===== config.mk =====
export PLATFORM = ihp-sg13g2
export DESIGN_NAME = maple_tx
export DESIGN_NICKNAME = d
export VERILOG_FILES = /design/src/rtl/maple_tx.sv
export SDC_FILE = /design/constraint.sdc
export NUM_CORES = 1
export LEC_CHECK = 0
export BUFFER_PORTS_ARGS = -buffer_cell sg13g2_buf_1
export CORE_MARGIN = 20
export CORE_UTILIZATION = 40
export CTS_BUF_LIST = sg13g2_buf_8
export DETAILED_ROUTE_END_ITERATION = 10
export SYNTH_ARGS = -nofsm -noshare
export SYNTH_HDL_FRONTEND = slang
export SYNTH_SLANG_ARGS = --single-unit

===== constraint.sdc =====
create_clock -name clk -period 3.85 [get_ports clk]
set_input_delay 0.1925 -clock clk [delete_from_list [all_inputs] [get_ports clk]]
set_output_delay 0.1925 -clock clk [all_outputs]
set_load 0.02 [all_outputs]

===== src/rtl/maple_tx.sv =====
// -----------------------------------------------------------------------------
// maple_tx
// Maple bus frame transmitter. Each frame is sent as a sequence of whole bus
// phases, each PHASE_CLKS clk cycles long: a lead phase, the start pattern,
// two phases per payload bit, and the end pattern. Payload bytes arrive
// through a one-byte holding register using a valid/ready handshake.
//
// Optional feature: define MAPLE_TX_CRC_EN to append an XOR checksum byte
// after the payload.
//
// Parameters:
//   PHASE_CLKS  clk cycles per bus phase (2..255)
// Ports:
//   clk       system clock; all state changes on its rising edge
//   rst       synchronous, active-high reset
//   start     single-cycle request to begin a frame (ignored unless idle)
//   tx_data   payload byte, sent MSB first
//   tx_last   marks tx_data as the final payload byte
//   tx_valid  tx_data/tx_last are valid
//   tx_ready  block accepts a byte this cycle
//   out_p1    registered drive level for pin 1
//   out_p5    registered drive level for pin 5
//   oe        output enable for the selected Maple port
//   busy      frame in progress
//   done      one-cycle pulse when a frame completes
//   underrun  qualifies done: the payload ran dry before tx_last was sent
// -----------------------------------------------------------------------------
module maple_tx #(
    parameter int PHASE_CLKS = 8
) (
    input  logic       clk,
    input  logic       rst,
    input  logic       start,
    input  logic [7:0] tx_data,
    input  logic       tx_last,
    input  logic       tx_valid,
    output logic       tx_ready,
    output logic       out_p1,
    output logic       out_p5,
    output logic       oe,
    output logic       busy,
    output logic       done,
    output logic       underrun
);

    localparam logic [7:0] PH_RELOAD = 8'(PHASE_CLKS - 1);

    typedef enum logic [2:0] {
        ST_IDLE,
        ST_LEAD,
        ST_START,
        ST_DATA,
`ifdef MAPLE_TX_CRC_EN
        ST_CRC,
`endif
        ST_END
    } state_t;

    state_t     state;
    logic [7:0] phase_cnt;
    logic [3:0] step;
    logic [7:0] shift;
    logic       byte_last;
    logic [7:0] hold_data;
    logic       hold_full;
    logic       hold_last;
    logic       last_acc;
    logic       under_flag;
`ifdef MAPLE_TX_CRC_EN
    logic [7:0] csum;
`endif

    // Index of the final phase within each multi-phase state.
    function automatic logic [3:0] final_step(input state_t st);
        case (st)
            ST_START: final_step = 4'd9;
            ST_DATA:  final_step = 4'd15;
`ifdef MAPLE_TX_CRC_EN
            ST_CRC:   final_step = 4'd15;
`endif
            ST_END:   final_step = 4'd5;
            default:  final_step = 4'd0;
        endcase
    endfunction

    // Pin levels {p1, p5} for a given state and phase step. In a bit slot,
    // step[3:1] is the bit (MSB first), step[0] selects the S0/S1 half, and
    // step[1] is the global bit parity: every byte holds eight bits, so a
    // byte always starts on an even global index.
    function automatic logic [1:0] drive(input state_t st, input logic [3:0] stp,
                                         input logic [7:0] byt);
        logic b;
        logic clk_lv;
        b      = byt[3'd7 - stp[3:1]];
        clk_lv = ~stp[0];
        case (st)
            ST_START: begin
                if (stp == 4'd0)
                    drive = 2'b01;
                else if (stp == 4'd9)
                    drive = 2'b11;
                else
                    drive = {1'b0, ~stp[0]};
            end
            ST_DATA:  drive = stp[1] ? {b, clk_lv} : {clk_lv, b};
`ifdef MAPLE_TX_CRC_EN
            ST_CRC:   drive = stp[1] ? {b, clk_lv} : {clk_lv, b};
`endif
            ST_END:   drive = (stp == 4'd5) ? 2'b11 : {~stp[0], 1'b0};
            default:  drive = 2'b11;
        endcase
    endfunction

    // The holding register only accepts while a frame runs and before the
    // tx_last byte has been taken; reset masks it immediately.
    assign tx_ready = busy & ~hold_full & ~last_acc & ~rst;

    // Frame sequencer. Pin levels are registered alongside the state so that
    // each phase's levels appear on the same edge the phase begins.
    always_ff @(posedge clk) begin
        if (rst) begin
            state      <= ST_IDLE;
            phase_cnt  <= '0;
            step       <= '0;
            shift      <= '0;
            byte_last  <= 1'b0;
            hold_data  <= '0;
            hold_full  <= 1'b0;
            hold_last  <= 1'b0;
            last_acc   <= 1'b0;
            under_flag <= 1'b0;
            out_p1     <= 1'b1;
            out_p5     <= 1'b1;
            oe         <= 1'b0;
            busy       <= 1'b0;
            done       <= 1'b0;
            underrun   <= 1'b0;
`ifdef MAPLE_TX_CRC_EN
            csum       <= '0;
`endif
        end else begin
            done     <= 1'b0;
            underrun <= 1'b0;

            if (tx_valid && tx_ready) begin
                hold_data <= tx_data;
                hold_full <= 1'b1;
                hold_last <= tx_last;
                if (tx_last)
                    last_acc <= 1'b1;
`ifdef MAPLE_TX_CRC_EN
                csum <= csum ^ tx_data;
`endif
            end

            if (state == ST_IDLE) begin
                if (start) begin
                    state      <= ST_LEAD;
                    busy       <= 1'b1;
                    oe         <= 1'b1;
                    phase_cnt  <= PH_RELOAD;
                    step       <= '0;
                    byte_last  <= 1'b0;
                    hold_full  <= 1'b0;
                    last_acc   <= 1'b0;
                    under_flag <= 1'b0;
                    out_p1     <= 1'b1;
                    out_p5     <= 1'b1;
`ifdef MAPLE_TX_CRC_EN
                    csum       <= '0;
`endif
                end
            end else if (phase_cnt != 8'd0) begin
                phase_cnt <= phase_cnt - 8'd1;
            end else begin
                phase_cnt <= PH_RELOAD;
                if (step != final_step(state)) begin
                    step <= step + 4'd1;
                    {out_p1, out_p5} <= drive(state, step + 4'd1, shift);
                end else begin
                    step <= '0;
                    case (state)
                        ST_LEAD: begin
                            state <= ST_START;
                            {out_p1, out_p5} <= drive(ST_START, 4'd0, shift);
                        end
                        // Byte boundary: either the payload is finished, the
                        // next byte is waiting, or the frame has underrun.
                        ST_START, ST_DATA: begin
                            if (state == ST_DATA && byte_last) begin
`ifdef MAPLE_TX_CRC_EN
                                state <= ST_CRC;
                                shift <= csum;
                                {out_p1, out_p5} <= drive(ST_CRC, 4'd0, csum);
`else
                                state <= ST_END;
                                {out_p1, out_p5} <= drive(ST_END, 4'd0, shift);
`endif
                            end else if (hold_full) begin
                                state     <= ST_DATA;
                                shift     <= hold_data;
                                byte_last <= hold_last;
                                hold_full <= 1'b0;
                                {out_p1, out_p5} <= drive(ST_DATA, 4'd0, hold_data);
                            end else begin
                                state      <= ST_END;
                                under_flag <= 1'b1;
                                {out_p1, out_p5} <= drive(ST_END, 4'd0, shift);
                            end
                        end
`ifdef MAPLE_TX_CRC_EN
                        ST_CRC: begin
                            state <= ST_END;
                            {out_p1, out_p5} <= drive(ST_END, 4'd0, shift);
                        end
`endif
                        ST_END: begin
                            state    <= ST_IDLE;
                            busy     <= 1'b0;
                            oe       <= 1'b0;
                            done     <= 1'b1;
                            underrun <= under_flag;
                            out_p1   <= 1'b1;
                            out_p5   <= 1'b1;
                        end
                        default: state <= ST_IDLE;
                    endcase
                end
            end
        end
    end

endmodule

==> results of run 1 <==
-- through the flow --
stage               utilization, %  total power [mW]  setup slack, ns  hold slack, ns  area [µm²]
floorplan                        -            0.7156            2.523          0.2544        4614
finish                       48.08             1.031            2.004          0.1843        4899
global route                 48.08             1.071            1.857          0.1752        4899
CTS                          48.08             1.038            2.033          0.1768        4899
global placement             45.62            0.7397            2.138          0.2619        4648
detailed placement           45.62            0.7409            2.062          0.2615        4648
-- flip-flops by register name, summed over array words and instances, names as in the netlist --
register	flops
state	3
last_acc	1
hold_full	1
underrun	1
shift	8
done	1
step	4
hold_last	1
byte_last	1
hold_data	8
out_p1	1
phase_cnt	8
busy	1
out_p5	1
under_flag	1
-- cell families after synthesis --
logic type / count (synthesis)
flops: 41
simple gates: 136
other cells: 1
buf+inv: 26
mux: 11
compound gates: 64
-- cells in the final DEF, fill, tap and decap left out, types with 2 or more instances in the layout --
| master | Yosys | layout |
|---|---|---|
| nor2b_1 | 19 | 19 |
| inv_1 | 10 | 17 |
| buf_1 | 7 | 37 |
| nor2b_2 | 2 | 2 |
| a221oi_1 | 4 | 4 |
| or2_1 | 3 | 3 |
| buf_8 | 3 | 9 |
| nor2_1 | 24 | 24 |
| nand4_1 | 2 | 2 |
| tiehi | 1 | 41 |
| nor3_1 | 7 | 7 |
| and3_1 | 3 | 3 |
| nand2_1 | 35 | 35 |
| mux2_1 | 11 | 11 |
| a22oi_1 | 5 | 5 |
| nand2b_1 | 13 | 13 |
| dfrbpq_1 | 41 | 41 |
| a21o_1 | 3 | 3 |
| a21oi_1 | 33 | 33 |
| o21ai_1 | 19 | 19 |
| nand2b_2 | 2 | 2 |
| nor4_1 | 6 | 6 |
| and2_1 | 9 | 9 |
| nand3_1 | 6 | 6 |
-- power by group --
part           total, mW  switching [mW]  internal (mW)
registers          0.613          0.0126          0.601
clock network      0.294           0.116          0.177
logic              0.124          0.0786         0.0455
-- layout make-up --
cell class	instances	area [µm²]	area share [%]
clock inverters	7	38.10	0.7778
multi-input cells	211	2019	41.22
clock buffers	9	212.3	4.333
repair buffers	37	268.5	5.481
flip-flops and latches	41	2009	41.00
inverters	10	54.43	1.111
tie cells	41	297.6	6.074
-- path summary, 6_finish.rpt --
check	end	slack [ns]	cells after the start
worst min-delay path	hold_data[3]	0.18	3
worst min register to register	underrun	0.27	1
worst max register to register	shift[5]	2.00	9
worst max-delay path	shift[5]	2.00	9
-- layer usage --
| metal | track usage, % | wire length (µm) | vias to the layer above |
|---|---|---|---|
| Metal3 | 8.715 | 3318 | 27 |
| Metal4 | 0 | 113 | 2 |
| Metal1 | - | - | 1086 |
| Metal5 | 0 | 4 | - |
| Metal2 | 12.65 | 3758 | 900 |
-- worst register-to-register path: cells and delay by family, from the launching register on --
family,cells,stage delay (ns)
flops,1,0.22
mux,1,0.18
simple gates,4,0.59
buf+inv,2,0.39
compound gates,2,0.33
==> results.yml, run 1 <==
outcome:
  status: "finished clean"
cells_and_area:
  fill_cells: 629
  nNetsFinal: 364
  syn2layout_area_growth_pct: 13.30
  fin_cells: 356
  antenna_cells: 0
  drive_gt1_share_pct: 4.775
placement:
  dp_hpwl_um: 5634
  placedCellCount: 340
  place_congestion: 0.4857
  port_buffers: 19
setup_path:
  cp_slowest_cell: "a22oi_1"
  max_stage_delay_ns: 0.24
  cp_top_family: "simple AND/OR/NAND/NOR gates"
  cp-start-kind: "register"
  worstPathMaxFanout: 8
  worst-path-buf-inv: 2
  worstSetupStartpoint: "state[1]"
  crit_chain: "buf_1, nor2b_2, a22oi_1, nand2b_1, a22oi_1, nand4_1, buf_1, mux2_1, nor2b_1"
  arrival_ns: 1.89
  cp.required_ns: 3.89
  r2r-start: "state[1]"
  criticalPathCategory: "reg -> reg"
  end_kind: "register"
timing:
  worstMarginPinSlew_ns: 0.3031
  slew-limit-headroom_pct: 87.91
  maxSlewViolCount: 0
  skew_ns: 0.002576
  rsz0062_at_grt: "false"
  setup_tns_ns: 0
  fmax_mhz: 541.6
  hold_violations: 0
  fin_crit_ns: 1.846
  drv_fanout: 0
  setup_viol: 0
  period_share_pct: 47.95
drt:
  vias: 2015
  drt_pass1_iterations: 4
  ant_nets: 0
  drt_first_iter_violations: 87
  post_drt_wl_per_cell_um: 20.21
  drt_wl_total_um: 7194
  avgViaCountPerCell: 5.660
  drc_errors: 0
global_routing:
  grt_pass1_wl_um: 12070
  overflow: 0
  antenna_found_initial: 0
  grt_pass1_vias: 2099
  grt_max_degree: 9
  track_usage_pct: 5.232
synth:
  syn_inst: 279
  synthTopCellsByCount: "dfrbpq_1, nand2_1, a21oi_1"
  ys_types: 33
  yosysSeqAreaShare_pct: 46.46
  synth_xor_xnor_area_share_pct: 0
  synth_area_leaders: "dfrbpq_1, a21oi_1, nand2_1"
  yosysWarnings: 1
  synth_area_per_cell_um2: 15.50
  synth_flop_cell: "dfrbpq_1"
  muxShareOfSynthArea_pct: 4.616
  synth_comb_area_leader: "simple AND/OR/NAND/NOR gates"
  ys_ff_latch: 41
  synth_compound_area_share_pct: 14.39
  synth.top_cell.area_share_pct: 46.46
  synth.most_common_cell: "dfrbpq_1"
  yosys.area.top_type: "dfrbpq_1"
  synth-simple-area-share_pct: 27.70
  syn_area_um2: 4324
floorplanning:
  start_util_pct: 42.43
  io_pins: 20
  nWellTaps: 0
  die_width_um: 144.0
  num_rows: 26
  dieArea_um2: 20730
  die_h_um: 144.0
  core_area_um2: 10190
run:
  cap_violations: 0
hold_path:
  min_from: "tx_data[3]"
  hp-class: "in -> reg"
pwr:
  max-vdd-ir-drop_mv: 1.146
  leakage_nw: 344.0
  power.density_nw_per_um2: 210.5
clock_tree:
  clkSinkCount: 41
  clock_latency_ns: 0.17
  clkTransAtPathRegs_ns: 0.03
  cts_setup_buffers: 0
  clk_path_buf_depth: 2
  cts_repair_resize_count: 0
  root_buffer: "buf_8"
  cts_hold_buf: 0
  htreeDepth: 3
  cts_made_buffers: 9
  cts_tree: "built"
(Power assumes the default switching activity.)
==> inputs of run 2 (changes only) <==
==> constraint.sdc (replaced) <==
create_clock -name clk -period 1.7 [get_ports clk]
set_input_delay 0.085 -clock clk [delete_from_list [all_inputs] [get_ports clk]]
set_output_delay 0.085 -clock clk [all_outputs]
set_load 0.02 [all_outputs]
==> run 2 against run 1 <==
Critical path depth down 1. Global-route usage down 0.23 points. Sequential power up 130%. Final area up 0.81%. Sequential share of layout area down 0.33 points. Via count about the same. Total power up 130%. Clock skew up 0.0023 ns. Non-clock buffer count up 3. Clock power up 120%. Die area unchanged. Critical path type unchanged.
==> results.yml, run 2 (synthesized netlist as in run 1, its figures left out) <==
outcome:
  status: "finished clean"
pwr:
  power_switching_uw: 465.0
  clkPwrFrac_pct: 28.2
  pwr-share-comb_pct: 12.2
  power_frac_seq_pct: 59.7
  leakage_nw: 343.9
  power.density_nw_per_um2: 472.6
  intPower_mw: 1.869
  sw_frac_of_total_pct: 19.92
  max-vdd-ir-drop_mv: 4.731
hold_path:
  hold-path-cell-count: 3
  hp-class: "in -> reg"
cells_and_area:
  drive_gt1_share_pct: 5.850
  multi_input_area_um2: 2036
  syn2layout_area_growth_pct: 14.23
  layout_common_cells: "dfrbpq_1, tiehi, buf_1, nand2_1, a21oi_1"
  reg_top3: "hold_data x8, phase_cnt x8, shift x8"
  nNetsFinal: 367
  antenna_cells: 0
  fin_cells: 359
  regArea_um2: 2009
  fill_cells: 616
setup_path:
  arrival_ns: 1.62
  rrSetupSlack_ns: 0.13
  r2r-start: "state[2]"
  max_stage_delay_ns: 0.24
  cp_slowest_cell: "dfrbpq_1"
  crit_path_end: "shift[7]"
  worstSetupStartpoint: "state[2]"
  cp.required_ns: 1.75
  criticalPathCategory: "reg -> reg"
  end_kind: "register"
  crit_chain: "nand2b_2, nor2_1, o21ai_1, a22oi_1, nand4_1, buf_1, mux2_1, nor2b_1"
  reg2reg_depth: 8
  cp-start-kind: "register"
  r2r_end: "shift[7]"
  worstPathMaxFanout: 8
clock_tree:
  htreeDepth: 3
  clkTransAtPathRegs_ns: 0.03
  root_buffer: "buf_8"
  cts_tree: "built"
  clock_latency_ns: 0.17
  clkSinkCount: 41
  clk_path_buf_depth: 2
  cts_hold_buf: 0
  cts_made_buffers: 9
timing:
  drv_fanout: 0
  skew_ns: 0.004854
  setup_viol: 0
  period_share_pct: 92.62
  setup_tns_ns: 0
  fmax_mhz: 635.1
  worstMarginPinSlew_ns: 0.2818
  hold_violations: 0
  slew-limit-headroom_pct: 88.76
  fin_crit_ns: 1.575
  setup_ws_ns: 0.1254
  maxSlewViolCount: 0
  rsz0062_at_grt: "false"
placement:
  pre_cts_ws_ns: 0.1254
  place_congestion: 0.4850
  port_buffers: 19
  dp_hpwl_um: 5516
  placedCellCount: 343
floorplanning:
  num_rows: 26
  core_area_um2: 10190
  start_util_pct: 42.43
  dieArea_um2: 20730
  io_pins: 20
  die_width_um: 144.0
  nWellTaps: 0
  die_h_um: 144.0
drt:
  drt_first_iter_violations: 109
  post_drt_wl_per_cell_um: 19.59
  drc_errors: 0
  avgViaCountPerCell: 5.618
  drt_wl_total_um: 7032
  vias: 2017
  ant_nets: 0
  drt_pass1_iterations: 4
global_routing:
  grt_pass1_wl_um: 11670
  grt_max_degree: 9
  overflow: 0
  grt_pass1_vias: 2096
  track_usage_pct: 5.003
  antenna_found_initial: 0
run:
  cap_violations: 0
==> run 2: cell types whose count changed in the layout (fill, tap and decap cells not counted) <==
cell,delta
a21oi_1,-1
a21oi_2,+1
buf_1,+2
buf_2,+1
nand2_1,-1
nand2_2,+1
nor3_1,-1
nor3_2,+1
==> run 2: worst max-delay path: cells and delay by family, from the launching register on <==
kind            cells  cell delay, ns
mux                 1            0.18
flops               1            0.24
compound gates      2            0.25
simple gates        4            0.57
buf+inv             1            0.22
==> run 2: metal layers <==
metal	routed length [µm]	up-vias	GRT usage, %	part of all wire, %
Metal1	-	1101	-	-
Metal2	3546	890	11.69	50
Metal3	3397	26	8.645	48
Metal4	89	0	0	1.3
Metal5	0	-	0	0
==> run 2: final cells by class <==
type,count,area share (%)
clock buffer,9,4.298
timing repair buffer,40,5.915
multi-input combinational,211,41.22
sequential,41,40.67
clock inverter,7,0.7715
tie,41,6.025
inverter,10,1.102
==> run 2: worst min path at each step <==
stage                           from           end
final                     tx_data[3]  hold_data[3]
after global routing      tx_data[5]  hold_data[5]
after CTS                 tx_data[2]  hold_data[2]
after detailed placement  tx_data[3]  hold_data[3]
after global placement    tx_data[1]  hold_data[1]
after floorplan           tx_data[0]  hold_data[0]
==> run 2: power groups by stage <==
stage	sequential (mW)	combinational, mW	clock [mW]
after floorplan	1.40	0.224	0
after global placement	1.41	0.274	0
after detailed placement	1.41	0.272	0
after CTS	1.39	0.273	0.675
after global routing	1.40	0.319	0.709
final	1.39	0.284	0.658
==> run 2: per-stage QoR <==
| step | power [mW] | utilization, % | hold WS [ns] | instance area (µm²) |
|---|---|---|---|---|
| 6_report | 2.334 | 48.47 | 0.08025 | 4939 |
| 5_1_grt | 2.426 | 48.47 | 0.07192 | 4939 |
| 4_1_cts | 2.342 | 48.29 | 0.06912 | 4921 |
| 3_5_place_dp | 1.678 | 45.83 | 0.2603 | 4670 |
| 3_3_place_gp | 1.679 | 45.83 | 0.2499 | 4670 |
| 2_1_floorplan | 1.621 | - | 0.1908 | 4614 |
==> run 2: what timing repair did <==
action	CTS	global route
endpoints found under the setup margin	0	4
setup buffers	0	0
gates resized for setup	0	4
endpoints found under the hold margin	0	0
==> inputs of run 3 (changes only) <==
--- a/config.mk
+++ b/config.mk
@@ -7,9 +7,10 @@
 export LEC_CHECK = 0
 export BUFFER_PORTS_ARGS = -buffer_cell sg13g2_buf_1
 export CORE_MARGIN = 20
-export CORE_UTILIZATION = 40
+export CORE_UTILIZATION = 60
 export CTS_BUF_LIST = sg13g2_buf_8
 export DETAILED_ROUTE_END_ITERATION = 10
+export PLACE_DENSITY = 0.82
 export SYNTH_ARGS = -nofsm -noshare
 export SYNTH_HDL_FRONTEND = slang
 export SYNTH_SLANG_ARGS = --single-unit
==> run 3 against run 2 <==
Setup slack got worse by 0.048 ns. Clock skew fell by 0.0018 ns. Die area is 25% lower. Utilization rose by 25 points. Fmax shrank 3.0%. Largest cell class unchanged.
==> results.yml, run 3 (synthesized netlist as in run 1, its figures left out) <==
floorplanning:
  nWellTaps: 0
  die_width_um: 124.9
  die_h_um: 124.9
  core_area_um2: 6706
  dieArea_um2: 15600
  start_util_pct: 64.48
  io_pins: 20
  num_rows: 21
setup_path:
  cp_top_family: "buffers and inverters"
  r2r-start: "state[1]"
  cp-start-kind: "register"
  worstSetupStartpoint: "state[1]"
  max_stage_delay_ns: 0.27
  criticalPathCategory: "reg -> reg"
  cp_slowest_cell: "dfrbpq_1"
  worstPathMaxFanout: 8
  crit_chain: "buf_1, nand2_1, o21ai_1, nand2_2, a22oi_1, buf_1, buf_1, a21oi_1, o21ai_1, nor2b_1"
  worst-path-buf-inv: 3
  arrival_ns: 1.67
  cp.required_ns: 1.74
  end_kind: "register"
  critPathMostFrequentCell: "buf_1"
global_routing:
  grt_pass1_wl_um: 12050
  track_usage_pct: 6.751
  antenna_found_initial: 0
  grt_max_degree: 9
  overflow: 0
  grt_pass1_vias: 2084
pwr:
  power.density_nw_per_um2: 471.8
  leakage_nw: 129.1
  max-vdd-ir-drop_mv: 5.099
cells_and_area:
  nNetsFinal: 369
  fin_cells: 361
  syn2layout_area_growth_pct: 14.35
  final_area_um2: 4944
  antenna_cells: 0
  drive_gt1_share_pct: 5.263
  reg_top3: "hold_data x8, phase_cnt x8, shift x8"
  layout_common_cells: "dfrbpq_1, tiehi, buf_1, nand2_1, a21oi_1"
drt:
  vias: 2060
  drt_pass1_iterations: 4
  post_drt_wl_per_cell_um: 19.90
  drt_wl_total_um: 7183
  avgViaCountPerCell: 5.706
  ant_nets: 0
  drt_first_iter_violations: 149
  drc_errors: 0
run:
  cap_violations: 0
timing:
  rsz0062_at_grt: "true"
  setup_viol: 0
  maxSlewViolCount: 0
  hold_violations: 0
  skew_ns: 0.003068
  drv_fanout: 0
  fmax_mhz: 616.2
  period_share_pct: 95.46
  slew-limit-headroom_pct: 85.62
  fin_crit_ns: 1.623
  worstMarginPinSlew_ns: 0.3606
placement:
  placedCellCount: 345
  place_congestion: 0.5020
  dpl_cell_area_um2: 4685
  port_buffers: 19
  dp_hpwl_um: 5516
clock_tree:
  cts_made_buffers: 9
  root_buffer: "buf_8"
  clkTransAtPathRegs_ns: 0.03
  cts_tree: "built"
  clock_latency_ns: 0.17
  htreeDepth: 3
  clkSinkCount: 41
  clk_path_buf_depth: 2
hold_path:
  hp-class: "in -> reg"
  min_from: "tx_data[1]"
outcome:
  status: "finished clean"
-- run 3: tightest hold or removal path, cell delays in order --
cell and delay [ns]:
buf_1 0.05, nand2_1 0.03, a21oi_1 0.05
-- run 3: cell type report --
| cell class | instances | area (µm²) |
|---|---|---|
| tie cells | 41 | 297.6 |
| repair buffers | 42 | 306.6 |
| clock buffers | 9 | 212.3 |
| flip-flops and latches | 41 | 2009 |
| fillers | 334 | 1762 |
| clock inverters | 7 | 38.10 |
| inverters | 10 | 54.43 |
| multi-input cells | 211 | 2027 |
-- run 3: worst paths after layout --
path,to,slack (ns),depth (start not counted)
setup reg to reg,under_flag,0.08,10
hold reg to reg,underrun,0.27,1
hold / removal,hold_data[1],0.08,3
setup / recovery,under_flag,0.08,10
-- run 3: timing repair --
item	in CTS	in global routing
setup endpoints to repair	0	6
gates resized for setup	0	2
hold buffers	0	0
setup buffers	0	0
-- run 3: per-stage QoR --
step	utilization (%)	TNS, ns	total power, mW	hold slack [ns]	setup slack [ns]
2_1_floorplan	-	0	1.621	0.1908	0.3726
3_3_place_gp	69.86	0	1.671	0.2497	0.1773
3_5_place_dp	69.86	0	1.678	0.2547	0.1313
4_1_cts	73.59	0	2.339	0.07255	0.09742
5_1_grt	73.73	-0.1440	2.424	0.07239	-0.05792
6_report	73.73	0	2.333	0.08103	0.07710
-- run 3: metal layers --
layer | share of wire, % | vias to the layer above | wire length [µm] | GRT usage, %
Metal3 | 42 | 44 | 2997 | 10.23
Metal5 | 0 | - | 0 | 0
Metal4 | 2.9 | 0 | 208 | 0
Metal2 | 55 | 913 | 3978 | 17.73
Metal1 | - | 1103 | - | -
-- run 3: power by group --
group	switching, mW	internal (mW)
combinational	0.179	0.105
clock	0.255	0.401
sequential	0.0327	1.36
